`config.mk`:
```
export PLATFORM = ihp-sg13g2
export DESIGN_NAME = param_lock_controller_flat
export DESIGN_NICKNAME = d
export VERILOG_FILES = /design/src/rtl/param_lock_controller_if.sv /design/src/rtl/param_lock_controller.sv /design/src/flat_wrapper.sv
export SDC_FILE = /design/constraint.sdc
export NUM_CORES = 1
export LEC_CHECK = 0
export BUFFER_PORTS_ARGS = -buffer_cell sg13g2_buf_4
export CORE_MARGIN = 20
export CORE_UTILIZATION = 34
export CTS_CLUSTER_SIZE = 7
export DETAILED_ROUTE_END_ITERATION = 10
export PLACE_DENSITY = 0.55
export RECOVER_POWER = 25
export SLEW_MARGIN = 30
export SYNTH_ARGS = -nofsm -noshare
export SYNTH_HDL_FRONTEND = slang
export SYNTH_SLANG_ARGS = --single-unit
export TNS_END_PERCENT = 10
```
`constraint.sdc`:
```
create_clock -name clk -period 1.7 [get_ports clk]
set_clock_uncertainty 0.2 [all_clocks]
set_input_delay 0.17 -clock clk [delete_from_list [all_inputs] [get_ports clk]]
set_output_delay 0.17 -clock clk [all_outputs]
set_load 0.005 [all_outputs]
```
`src/rtl/param_lock_controller_if.sv`:
```
// Keypad-side bundle for the lock controller: digit strobes and commands in, status out.
// No backpressure; every strobe is consumed or dropped in the cycle it is presented.
interface param_lock_controller_if #(
  parameter int DIGITS   = 6,
  parameter int DIGIT_W  = 4,
  parameter int MAX_FAIL = 3
);
  localparam int CNT_W  = $clog2(DIGITS + 1);
  localparam int FCNT_W = $clog2(MAX_FAIL + 1);

  logic                        digit_valid;
  logic [DIGIT_W-1:0]          digit;
  logic                        cancel;
  logic                        relock;
  logic [DIGITS*DIGIT_W-1:0]   disp;
  logic [CNT_W-1:0]            digit_cnt;
  logic                        unlock;
  logic                        fail;
  logic                        lockout;
  logic                        code_set;
  logic [FCNT_W-1:0]           fail_cnt;

  modport master (
    output digit_valid, digit, cancel, relock,
    input  disp, digit_cnt, unlock, fail, lockout, code_set, fail_cnt
  );

  modport slave (
    input  digit_valid, digit, cancel, relock,
    output disp, digit_cnt, unlock, fail, lockout, code_set, fail_cnt
  );
endinterface

```
`src/rtl/param_lock_controller.sv`:
```
// N-digit lock: buffers digits, verifies in a one-cycle CHECK state, handles lockout, auto-relock and code change.
// Digit visible one edge after strobe, verdict one edge after the last digit; strobes in CHECK/LOCKOUT are dropped.
module param_lock_controller #(
  parameter int                            DIGITS       = 6,
  parameter int                            DIGIT_W      = 4,
  parameter int                            MAX_FAIL     = 3,
  parameter int                            LOCKOUT_CYC  = 1000,
  parameter int                            UNLOCK_CYC   = 5000,
  parameter logic [DIGITS*DIGIT_W-1:0]     DEFAULT_CODE = '0
) (
  input  logic                   clk,
  input  logic                   clr,
  param_lock_controller_if.slave bus
);
  localparam int CNT_W  = $clog2(DIGITS + 1);
  localparam int FCNT_W = $clog2(MAX_FAIL + 1);
  localparam int LOCK_W = (LOCKOUT_CYC < 2) ? 1 : $clog2(LOCKOUT_CYC);
  localparam int IDLE_W = (UNLOCK_CYC < 2) ? 1 : $clog2(UNLOCK_CYC);
  localparam int BUF_W  = DIGITS * DIGIT_W;

  localparam logic [CNT_W-1:0]  CNT_LAST  = CNT_W'(DIGITS - 1);
  localparam logic [CNT_W-1:0]  CNT_FULL  = CNT_W'(DIGITS);
  localparam logic [FCNT_W-1:0] FAIL_LAST = FCNT_W'(MAX_FAIL - 1);
  localparam logic [FCNT_W-1:0] FAIL_MAX  = FCNT_W'(MAX_FAIL);
  localparam logic [LOCK_W-1:0] LOCK_LAST = LOCK_W'(LOCKOUT_CYC - 1);
  localparam logic [IDLE_W-1:0] IDLE_LAST = (UNLOCK_CYC == 0) ? '0 : IDLE_W'(UNLOCK_CYC - 1);

  typedef enum logic [1:0] {
    S_LOCKED   = 2'd0,
    S_CHECK    = 2'd1,
    S_UNLOCKED = 2'd2,
    S_LOCKOUT  = 2'd3
  } state_t;

  state_t              r_state;
  logic [BUF_W-1:0]    r_buf;
  logic [BUF_W-1:0]    r_code;
  logic [CNT_W-1:0]    r_cnt;
  logic [FCNT_W-1:0]   r_fail_cnt;
  logic [LOCK_W-1:0]   r_lock_tmr;
  logic [IDLE_W-1:0]   r_idle;
  logic                r_fail;
  logic                r_code_set;

  logic [BUF_W-1:0]    w_next_buf;
  logic                w_last;
  logic                w_activity;
  int                  w_slot;

  // First digit lands in the most-significant slot.
  always_comb begin
    w_next_buf = r_buf;
    w_slot     = DIGITS - 1 - int'(r_cnt);
    if (r_cnt < CNT_FULL) begin
      w_next_buf[w_slot*DIGIT_W +: DIGIT_W] = bus.digit;
    end
  end

  assign w_last     = (r_cnt == CNT_LAST);
  assign w_activity = bus.digit_valid | bus.cancel;

  always_ff @(posedge clk) begin
    if (clr) begin
      r_state    <= S_LOCKED;
      r_buf      <= '0;
      r_code     <= DEFAULT_CODE;
      r_cnt      <= '0;
      r_fail_cnt <= '0;
      r_lock_tmr <= '0;
      r_idle     <= '0;
      r_fail     <= 1'b0;
      r_code_set <= 1'b0;
    end else begin
      r_fail     <= 1'b0;
      r_code_set <= 1'b0;
      case (r_state)
        S_LOCKED: begin
          if (bus.cancel) begin
            r_buf <= '0;
            r_cnt <= '0;
          end else if (bus.digit_valid) begin
            r_buf <= w_next_buf;
            r_cnt <= r_cnt + 1'b1;
            if (w_last) r_state <= S_CHECK;
          end
        end
        S_CHECK: begin
          r_buf <= '0;
          r_cnt <= '0;
          if (r_buf == r_code) begin
            r_state    <= S_UNLOCKED;
            r_fail_cnt <= '0;
            r_idle     <= '0;
          end else begin
            r_fail <= 1'b1;
            if (r_fail_cnt >= FAIL_LAST) begin
              r_fail_cnt <= FAIL_MAX;
              r_lock_tmr <= '0;
              r_state    <= S_LOCKOUT;
            end else begin
              r_fail_cnt <= r_fail_cnt + 1'b1;
              r_state    <= S_LOCKED;
            end
          end
        end
        S_UNLOCKED: begin
          if (w_activity) r_idle <= '0;
          else if (r_idle != IDLE_LAST) r_idle <= r_idle + 1'b1;
          // cancel outranks relock, which outranks a pending digit
          if (bus.cancel) begin
            r_buf <= '0;
            r_cnt <= '0;
          end else if (bus.relock) begin
            r_buf   <= '0;
            r_cnt   <= '0;
            r_state <= S_LOCKED;
          end else if (bus.digit_valid) begin
            if (w_last) begin
              r_code     <= w_next_buf;
              r_code_set <= 1'b1;
              r_buf      <= '0;
              r_cnt      <= '0;
            end else begin
              r_buf <= w_next_buf;
              r_cnt <= r_cnt + 1'b1;
            end
          end else if (UNLOCK_CYC != 0 && r_idle == IDLE_LAST) begin
            r_buf   <= '0;
            r_cnt   <= '0;
            r_state <= S_LOCKED;
          end
        end
        S_LOCKOUT: begin
          if (r_lock_tmr == LOCK_LAST) begin
            r_fail_cnt <= '0;
            r_state    <= S_LOCKED;
          end else begin
            r_lock_tmr <= r_lock_tmr + 1'b1;
          end
        end
        default: r_state <= S_LOCKED;
      endcase
    end
  end

  assign bus.disp      = r_buf;
  assign bus.digit_cnt = r_cnt;
  assign bus.unlock    = (r_state == S_UNLOCKED);
  assign bus.lockout   = (r_state == S_LOCKOUT);
  assign bus.fail      = r_fail;
  assign bus.code_set  = r_code_set;
  assign bus.fail_cnt  = r_fail_cnt;
endmodule

```
`src/flat_wrapper.sv`:
```
// flat-port wrapper written by rule: the top's interface ports become plain ports
module param_lock_controller_flat 
#(
  parameter int                            DIGITS       = 6,
  parameter int                            DIGIT_W      = 4,
  parameter int                            MAX_FAIL     = 3,
  parameter int                            LOCKOUT_CYC  = 1000,
  parameter int                            UNLOCK_CYC   = 5000,
  parameter logic [DIGITS*DIGIT_W-1:0]     DEFAULT_CODE = '0
)
  (clk, clr, bus_digit_valid, bus_digit, bus_cancel, bus_relock, bus_disp, bus_digit_cnt, bus_unlock, bus_fail, bus_lockout, bus_code_set, bus_fail_cnt);
  param_lock_controller_if #(.DIGITS(DIGITS), .DIGIT_W(DIGIT_W), .MAX_FAIL(MAX_FAIL)) bus_i ();
  input  logic clk;
  input  logic clr;
  input wire logic [$bits(bus_i.digit_valid)-1:0] bus_digit_valid;
  input wire logic [$bits(bus_i.digit)-1:0] bus_digit;
  input wire logic [$bits(bus_i.cancel)-1:0] bus_cancel;
  input wire logic [$bits(bus_i.relock)-1:0] bus_relock;
  output wire logic [$bits(bus_i.disp)-1:0] bus_disp;
  output wire logic [$bits(bus_i.digit_cnt)-1:0] bus_digit_cnt;
  output wire logic [$bits(bus_i.unlock)-1:0] bus_unlock;
  output wire logic [$bits(bus_i.fail)-1:0] bus_fail;
  output wire logic [$bits(bus_i.lockout)-1:0] bus_lockout;
  output wire logic [$bits(bus_i.code_set)-1:0] bus_code_set;
  output wire logic [$bits(bus_i.fail_cnt)-1:0] bus_fail_cnt;
  assign bus_i.digit_valid = bus_digit_valid;
  assign bus_i.digit = bus_digit;
  assign bus_i.cancel = bus_cancel;
  assign bus_i.relock = bus_relock;
  assign bus_disp = bus_i.disp;
  assign bus_digit_cnt = bus_i.digit_cnt;
  assign bus_unlock = bus_i.unlock;
  assign bus_fail = bus_i.fail;
  assign bus_lockout = bus_i.lockout;
  assign bus_code_set = bus_i.code_set;
  assign bus_fail_cnt = bus_i.fail_cnt;
  param_lock_controller #(.DIGITS(DIGITS), .DIGIT_W(DIGIT_W), .MAX_FAIL(MAX_FAIL), .LOCKOUT_CYC(LOCKOUT_CYC), .UNLOCK_CYC(UNLOCK_CYC), .DEFAULT_CODE(DEFAULT_CODE)) u_core (.clk(clk), .clr(clr), .bus(bus_i));
endmodule
```
==> results of run 1 <==
-- worst register-to-register path: stages, from the launching register on --
cell	delay [ns]
dfrbpq_2	0.18
nand2b_1	0.10
or4_1	0.23
o21ai_1	0.16
and4_2	0.28
buf_8	0.11
buf_1	0.08
nand3_1	0.11
a21oi_2	0.09
-- state kept, by name, indices dropped and copies added, names as in the netlist --
| name | flops |
|---|---|
| u_core.bus.disp | 24 |
| u_core.r_code | 24 |
| u_core.r_idle | 13 |
| u_core.r_lock_tmr | 10 |
| u_core.bus.digit_cnt | 3 |
| u_core.bus.fail_cnt | 2 |
| u_core.r_state | 2 |
| u_core.bus.code_set | 1 |
| u_core.bus.fail | 1 |
-- cells by family (layout without fill, tap and decap cells) --
group	count (synthesis)	in the layout
buf+inv	55	162
mux	5	5
simple gates	253	253
compound gates	112	112
other cells	1	80
xor+xnor	29	29
flops	80	80
-- metal layers --
metal	global-route usage	wire (um)	vias up
Metal5	0	32	-
Metal2	0.160	9580	1850
Metal1	-	-	2207
Metal4	0	309	6
Metal3	0.0961	7330	89
-- power groups by stage --
stage / sequential, mW / combinational, mW / clock, mW
2_1_floorplan: 2.59 / 0.123 / 0
3_3_place_gp: 2.59 / 0.180 / 0
3_5_place_dp: 2.59 / 0.181 / 0
4_1_cts: 2.56 / 0.192 / 2.06
5_1_grt: 2.56 / 0.228 / 2.14
6_report: 2.57 / 0.205 / 2.02
-- Yosys cell counts, types with 3 or more instances --
cell type,count
nor3_1,23
inv_1,17
xnor2_1,28
nor2_1,48
a22oi_1,5
nand2b_1,9
nand3_1,39
buf_1,22
nand4_1,14
nand3b_1,4
and2_1,12
nor2b_1,6
dfrbpq_1,80
and4_1,3
o21ai_1,24
buf_2,11
or4_1,3
mux2_1,4
nor4_1,5
a21oi_2,5
a221oi_1,4
a21o_1,3
a21oi_1,71
nand2_1,79
-- worst max-delay path by stage --
stage	start	to	slack [ns]	cells after the start
CTS	u_core.r_idle[2]	u_core.bus.disp[10]	0.01	7
global route	u_core.r_idle[10]	u_core.bus.disp[21]	-0.01	8
global placement	u_core.bus.digit_cnt[0]	u_core.r_code[11]	0.009	8
finish	u_core.r_idle[10]	u_core.bus.disp[21]	0.04	8
detailed placement	u_core.bus.digit_cnt[0]	u_core.r_code[11]	-0.04	8
floorplan	u_core.r_idle[0]	u_core.bus.disp[20]	0.09	10
-- layout make-up --
| class | instances | area (um^2) | area share |
|---|---|---|---|
| multi-input combinational | 399 | 3800 | 0.360 |
| sequential | 80 | 3920 | 0.372 |
| tie | 80 | 581 | 0.0551 |
| clock buffer | 17 | 749 | 0.0711 |
| inverter | 17 | 92.5 | 0.00878 |
| timing repair buffer | 128 | 1400 | 0.133 |
-- through the flow --
step                      total power [mW]  setup TNS, ns  hold WS [ns]  utilization  std cells
after floorplan                       2.71              0        0.0625            -        614
after global placement                2.77              0        0.0802        0.406        689
after detailed placement              2.77        -0.0925        0.0872        0.406        689
after CTS                             4.82              0        0.0346        0.443        713
after global routing                  4.93        -0.0402        0.0329        0.450        721
final                                 4.79              0        0.0460        0.450        721
-- timing repair --
| item | 4_1_cts | 5_1_grt |
|---|---|---|
| hold buffers | 7 | 0 |
| hold endpoints to repair | 26 | 0 |
| pin swaps | 0 | 11 |
| setup endpoints to repair | 3 | 51 |
| setup buffers | 0 | 8 |
| gates resized for setup | 1 | 11 |
==> impl_metrics.yaml, run 1 <==
pwr:
  switching_share: 0.154
  irDropWorstVdd_v: 0.00863
  seq_power_share: 0.536
  power_switching_uw: 737
  p_leak_nw: 853
  power.internal_mw: 4.05
  pwr-share-clk: 0.421
  powerDensity_nw_per_um2: 454
  p_comb_frac: 0.043
yosys:
  synth_comb_area_leader: "simple AND/OR/NAND/NOR gates"
  synth_warnings: 1
  synth-simple-area-share: 0.265
  syn_inst: 535
  synth_seq_cells: 80
  synthTopCellsByArea: "dfrbpq_1, a21oi_1, nand2_1"
  synth.distinct_cells: 35
  avgSynthCellArea_um2: 15.3
  synth_seq_area_share: 0.478
  syn_area_um2: 8200
  synth-main-ff-cell: "dfrbpq_1"
  synth_mux_area_frac: 0.0113
  synth_top_area_frac: 0.478
  synth_xor_area_frac: 0.0513
  synth_compound_area_frac: 0.132
  yosysTopAreaCell: "dfrbpq_1"
worst_setup_path:
  critical_path_class: "reg2reg"
  r2r-start: "u_core.r_idle[10]"
  critPathMaxFanout: 4
  critPathCaptureType: "flop"
  r2r_setup_slack_ns: 0.04
  worstSetupStartpointType: "flop"
  reg2reg_depth: 8
  r2r_end: "u_core.bus.disp[21]"
  critPathSlowestCell: "and4_2"
  crit_family: "simple AND/OR/NAND/NOR gates"
  crit_buf_inv: 2
  slowest_delay_ns: 0.28
  crit_chain: "nand2b_1 -> or4_1 -> o21ai_1 -> and4_2 -> buf_8 -> buf_1 -> nand3_1 -> a21oi_2"
  cp.arrival_ns: 1.65
  required_ns: 1.68
clock_network:
  cts_tree: "built"
  path_clk_slew_ns: 0.03
  clock-sinks: 80
  clock-root-buffer: "buf_8"
  insertion_delay_ns: 0.31
  htree_levels: 4
  cts_buffer_depth: 2
  numCtsBuffers: 17
finish:
  area_growth_pct: 28.5
  n_fill_cell: 1454
  fin_nets: 732
  postLayoutCellArea_um2: 10500
  final_cell_mix: "tiehi, nand2_1, dfrbpq_1"
  diodes: 0
  layout_commonest_cell: "tiehi"
  post_route_cells_drive_above_1_share: 0.0985
sta:
  tightest_slew_ns: 0.314
  finalSetupViolCount: 0
  hold_violations: 0
  fin_crit_sh: 0.978
  rsz0062_at_grt: "true"
  fmax_ghz: 0.601
  setup_slack_ns: 0.0366
  final_max_slew_viol_count: 0
  fin_crit_ns: 1.66
  drv_fanout: 1
  slew-limit-headroom: 0.875
floorplan:
  die_height_um: 195
  core_um2: 23400
  rows: 40
  start_util: 0.350
  dieArea_um2: 38100
  die_w_um: 195
  tapCellCount: 0
  io_pins: 42
worst_hold_path:
  min_from: "bus_digit_valid"
  min_to: "u_core.r_state[1]"
  hp-class: "in2reg"
  holdPathStages: 5
run:
  maxCapViolCount: 0
placement:
  hpwl_mm: 13.4
  port_buffers: 41
  dpl_cell_area_um2: 9520
  gp_congestion: 0.516
  dp_slack_ns: -0.0376
detailed_routing:
  final_antenna_net_count: 0
  drt_first_iter_violations: 245
  wire_per_inst_um: 23.9
  via_count: 4152
  postRouteWirelength_mm: 17.3
  drc: 0
  vias_per_cell: 5.76
  dr.pass1.iters: 4
global_routing:
  grt_antenna_before_repair: 0
  grt_overflow: 0
  grt_pass1_vias: 4138
  grt_usage: 0.0624
  grt_max_degree: 17
  grt_pass1_wl_mm: 27.4
run_status:
  violations: "max-fanout violations"
  status: "finished with violations"
(Power assumes the default switching activity.)
==> run 2, diff against run 1 <==
--- a/config.mk
+++ b/config.mk
@@ -10,6 +10,7 @@
 export CORE_UTILIZATION = 34
 export CTS_CLUSTER_SIZE = 7
 export DETAILED_ROUTE_END_ITERATION = 10
+export GPL_TIMING_DRIVEN = 0
 export PLACE_DENSITY = 0.55
 export RECOVER_POWER = 25
 export SLEW_MARGIN = 30
==> run 2 against run 1 <==
Compared with the run above: the flow still finishes with violations (max-fanout violations); global-route usage rose by 0.37 points; sequential cell count unchanged; final cell count shrank 1.2%; largest cell class unchanged; die area is the same; design area is 1.2% higher; setup slack worse by 0.021 ns.
==> impl_metrics.yaml, run 2 (synthesized netlist as in run 1, its figures left out) <==
pwr:
  switching_share: 0.156
  pwr-share-clk: 0.419
  power.internal_mw: 4.06
  powerDensity_nw_per_um2: 451
  p_comb_frac: 0.047
  irDropWorstVdd_v: 0.0178
  seq_power_share: 0.533
  power_switching_uw: 750
  p_leak_nw: 856
clock_network:
  cts_tree: "built"
  clock-sinks: 80
  path_clk_slew_ns: 0.03
  numCtsBuffers: 17
  clock-root-buffer: "buf_8"
  insertion_delay_ns: 0.30
  htree_levels: 4
  cts_buffer_depth: 2
placement:
  dpl_cell_area_um2: 9480
  hpwl_mm: 14.2
  gp_congestion: 0.519
  port_buffers: 36
run_status:
  violations: "max-fanout violations"
  status: "finished with violations"
run:
  maxCapViolCount: 0
sta:
  fin_crit_sh: 0.991
  finalSetupTns_ns: 0
  final_max_slew_viol_count: 0
  tightest_slew_ns: 0.332
  rsz0062_at_grt: "true"
  fmax_ghz: 0.594
  finalSetupViolCount: 0
  slew-limit-headroom: 0.868
  drv_fanout: 1
  hold_violations: 0
  fin_crit_ns: 1.68
floorplan:
  die_height_um: 195
  die_w_um: 195
  rows: 40
  core_um2: 23400
  io_pins: 42
  dieArea_um2: 38100
  start_util: 0.350
  tapCellCount: 0
detailed_routing:
  drc: 0
  postRouteWirelength_mm: 18.3
  vias_per_cell: 5.90
  dr.pass1.iters: 4
  via_count: 4198
  drt_first_iter_violations: 182
  final_antenna_net_count: 0
  wire_per_inst_um: 25.7
finish:
  final_cell_mix: "tiehi, dfrbpq_1, nand2_1"
  utilization: 0.455
  diodes: 0
  n_fill_cell: 1414
  fin_nets: 723
  area_growth_pct: 30.0
  post_route_cells_drive_above_1_share: 0.132
  postLayoutCellArea_um2: 10700
  layout_commonest_cell: "tiehi"
worst_hold_path:
  hp-class: "in2reg"
  holdPathStages: 5
global_routing:
  grt_antenna_before_repair: 0
  grt_max_degree: 17
  grt_pass1_vias: 4200
  grt_overflow: 0
  grt_pass1_wl_mm: 28.4
  grt_usage: 0.0660
worst_setup_path:
  cp.arrival_ns: 1.65
  critical_path_class: "reg2reg"
  critPathMaxFanout: 8
  worstSetupStartpointType: "flop"
  reg2reg_depth: 10
  required_ns: 1.67
  critPathCaptureType: "flop"
-- run 2: cell types whose count changed in the layout (fill, tap and decap cells not counted), moves of 3 or more --
cell,delta
buf_16,+3
buf_2,+14
buf_4,-3
buf_1,-24
-- run 2: metal layers --
layer / GRT usage / routed length (um) / vias to the layer above
Metal5: 0 / 0 / -
Metal4: 0 / 783 / 0
Metal3: 0.107 / 8050 / 110
Metal2: 0.164 / 9450 / 1913
Metal1: - / - / 2175
-- run 2: layout make-up --
cell class                 instances  area (um^2)  area share
sequential                        80         3920       0.368
multi-input combinational        399         3840       0.360
timing repair buffer              83         1070       0.100
clock buffer                      17          749      0.0703
tie                               80          581      0.0545
buffer                            36          406      0.0381
inverter                          17         94.3     0.00885
-- run 2: timing repair --
action / 4_1_cts / 5_1_grt
setup buffers: 9 / 7
hold buffers: 6 / 0
resized for setup: 25 / 28
pin swaps: 16 / 21
endpoints found under the hold margin: 17 / 0
gates cloned: 0 / 0
setup endpoints to repair: 68 / 69
-- run 2: worst max-delay path, stage by stage (launching register included) --
cell and delay [ns]:
dfrbpq_2 0.20, nand3_1 0.12, or4_1 0.22, o21ai_1 0.13, buf_4 0.13, and4_1 0.15, buf_8 0.09, buf_16 0.07
buf_16 0.07, nand3_1 0.09, a21oi_1 0.08
-- run 2: power by group through the flow --
stage	combinational, mW	clock, mW	sequential (mW)
after floorplan	0.123	0	2.59
after global placement	0.185	0	2.59
after detailed placement	0.196	0	2.59
after CTS	0.225	2.05	2.57
after global routing	0.251	2.13	2.57
final	0.227	2.02	2.57
-- run 2: path summary, 6_finish.rpt --
kind / startpoint / endpoint / slack [ns]
min: bus_digit_valid / u_core.r_state[1] / 0.03
max reg2reg: u_core.r_idle[1] / u_core.bus.disp[14] / 0.02
min reg2reg: u_core.r_lock_tmr[9] / u_core.r_lock_tmr[9] / 0.09
max: u_core.r_idle[1] / u_core.bus.disp[14] / 0.02
-- run 2: per-stage QoR --
step / total power [mW] / worst slack (ns) / instances / hold slack (ns)
floorplan: 2.71 / 0.0855 / 614 / 0.0625
global placement: 2.77 / -0.128 / 650 / 0.0875
detailed placement: 2.79 / -0.483 / 676 / 0.0862
CTS: 4.84 / -0.0735 / 708 / 0.0135
global route: 4.95 / -0.106 / 712 / 0.0431
finish: 4.81 / 0.0155 / 712 / 0.0339
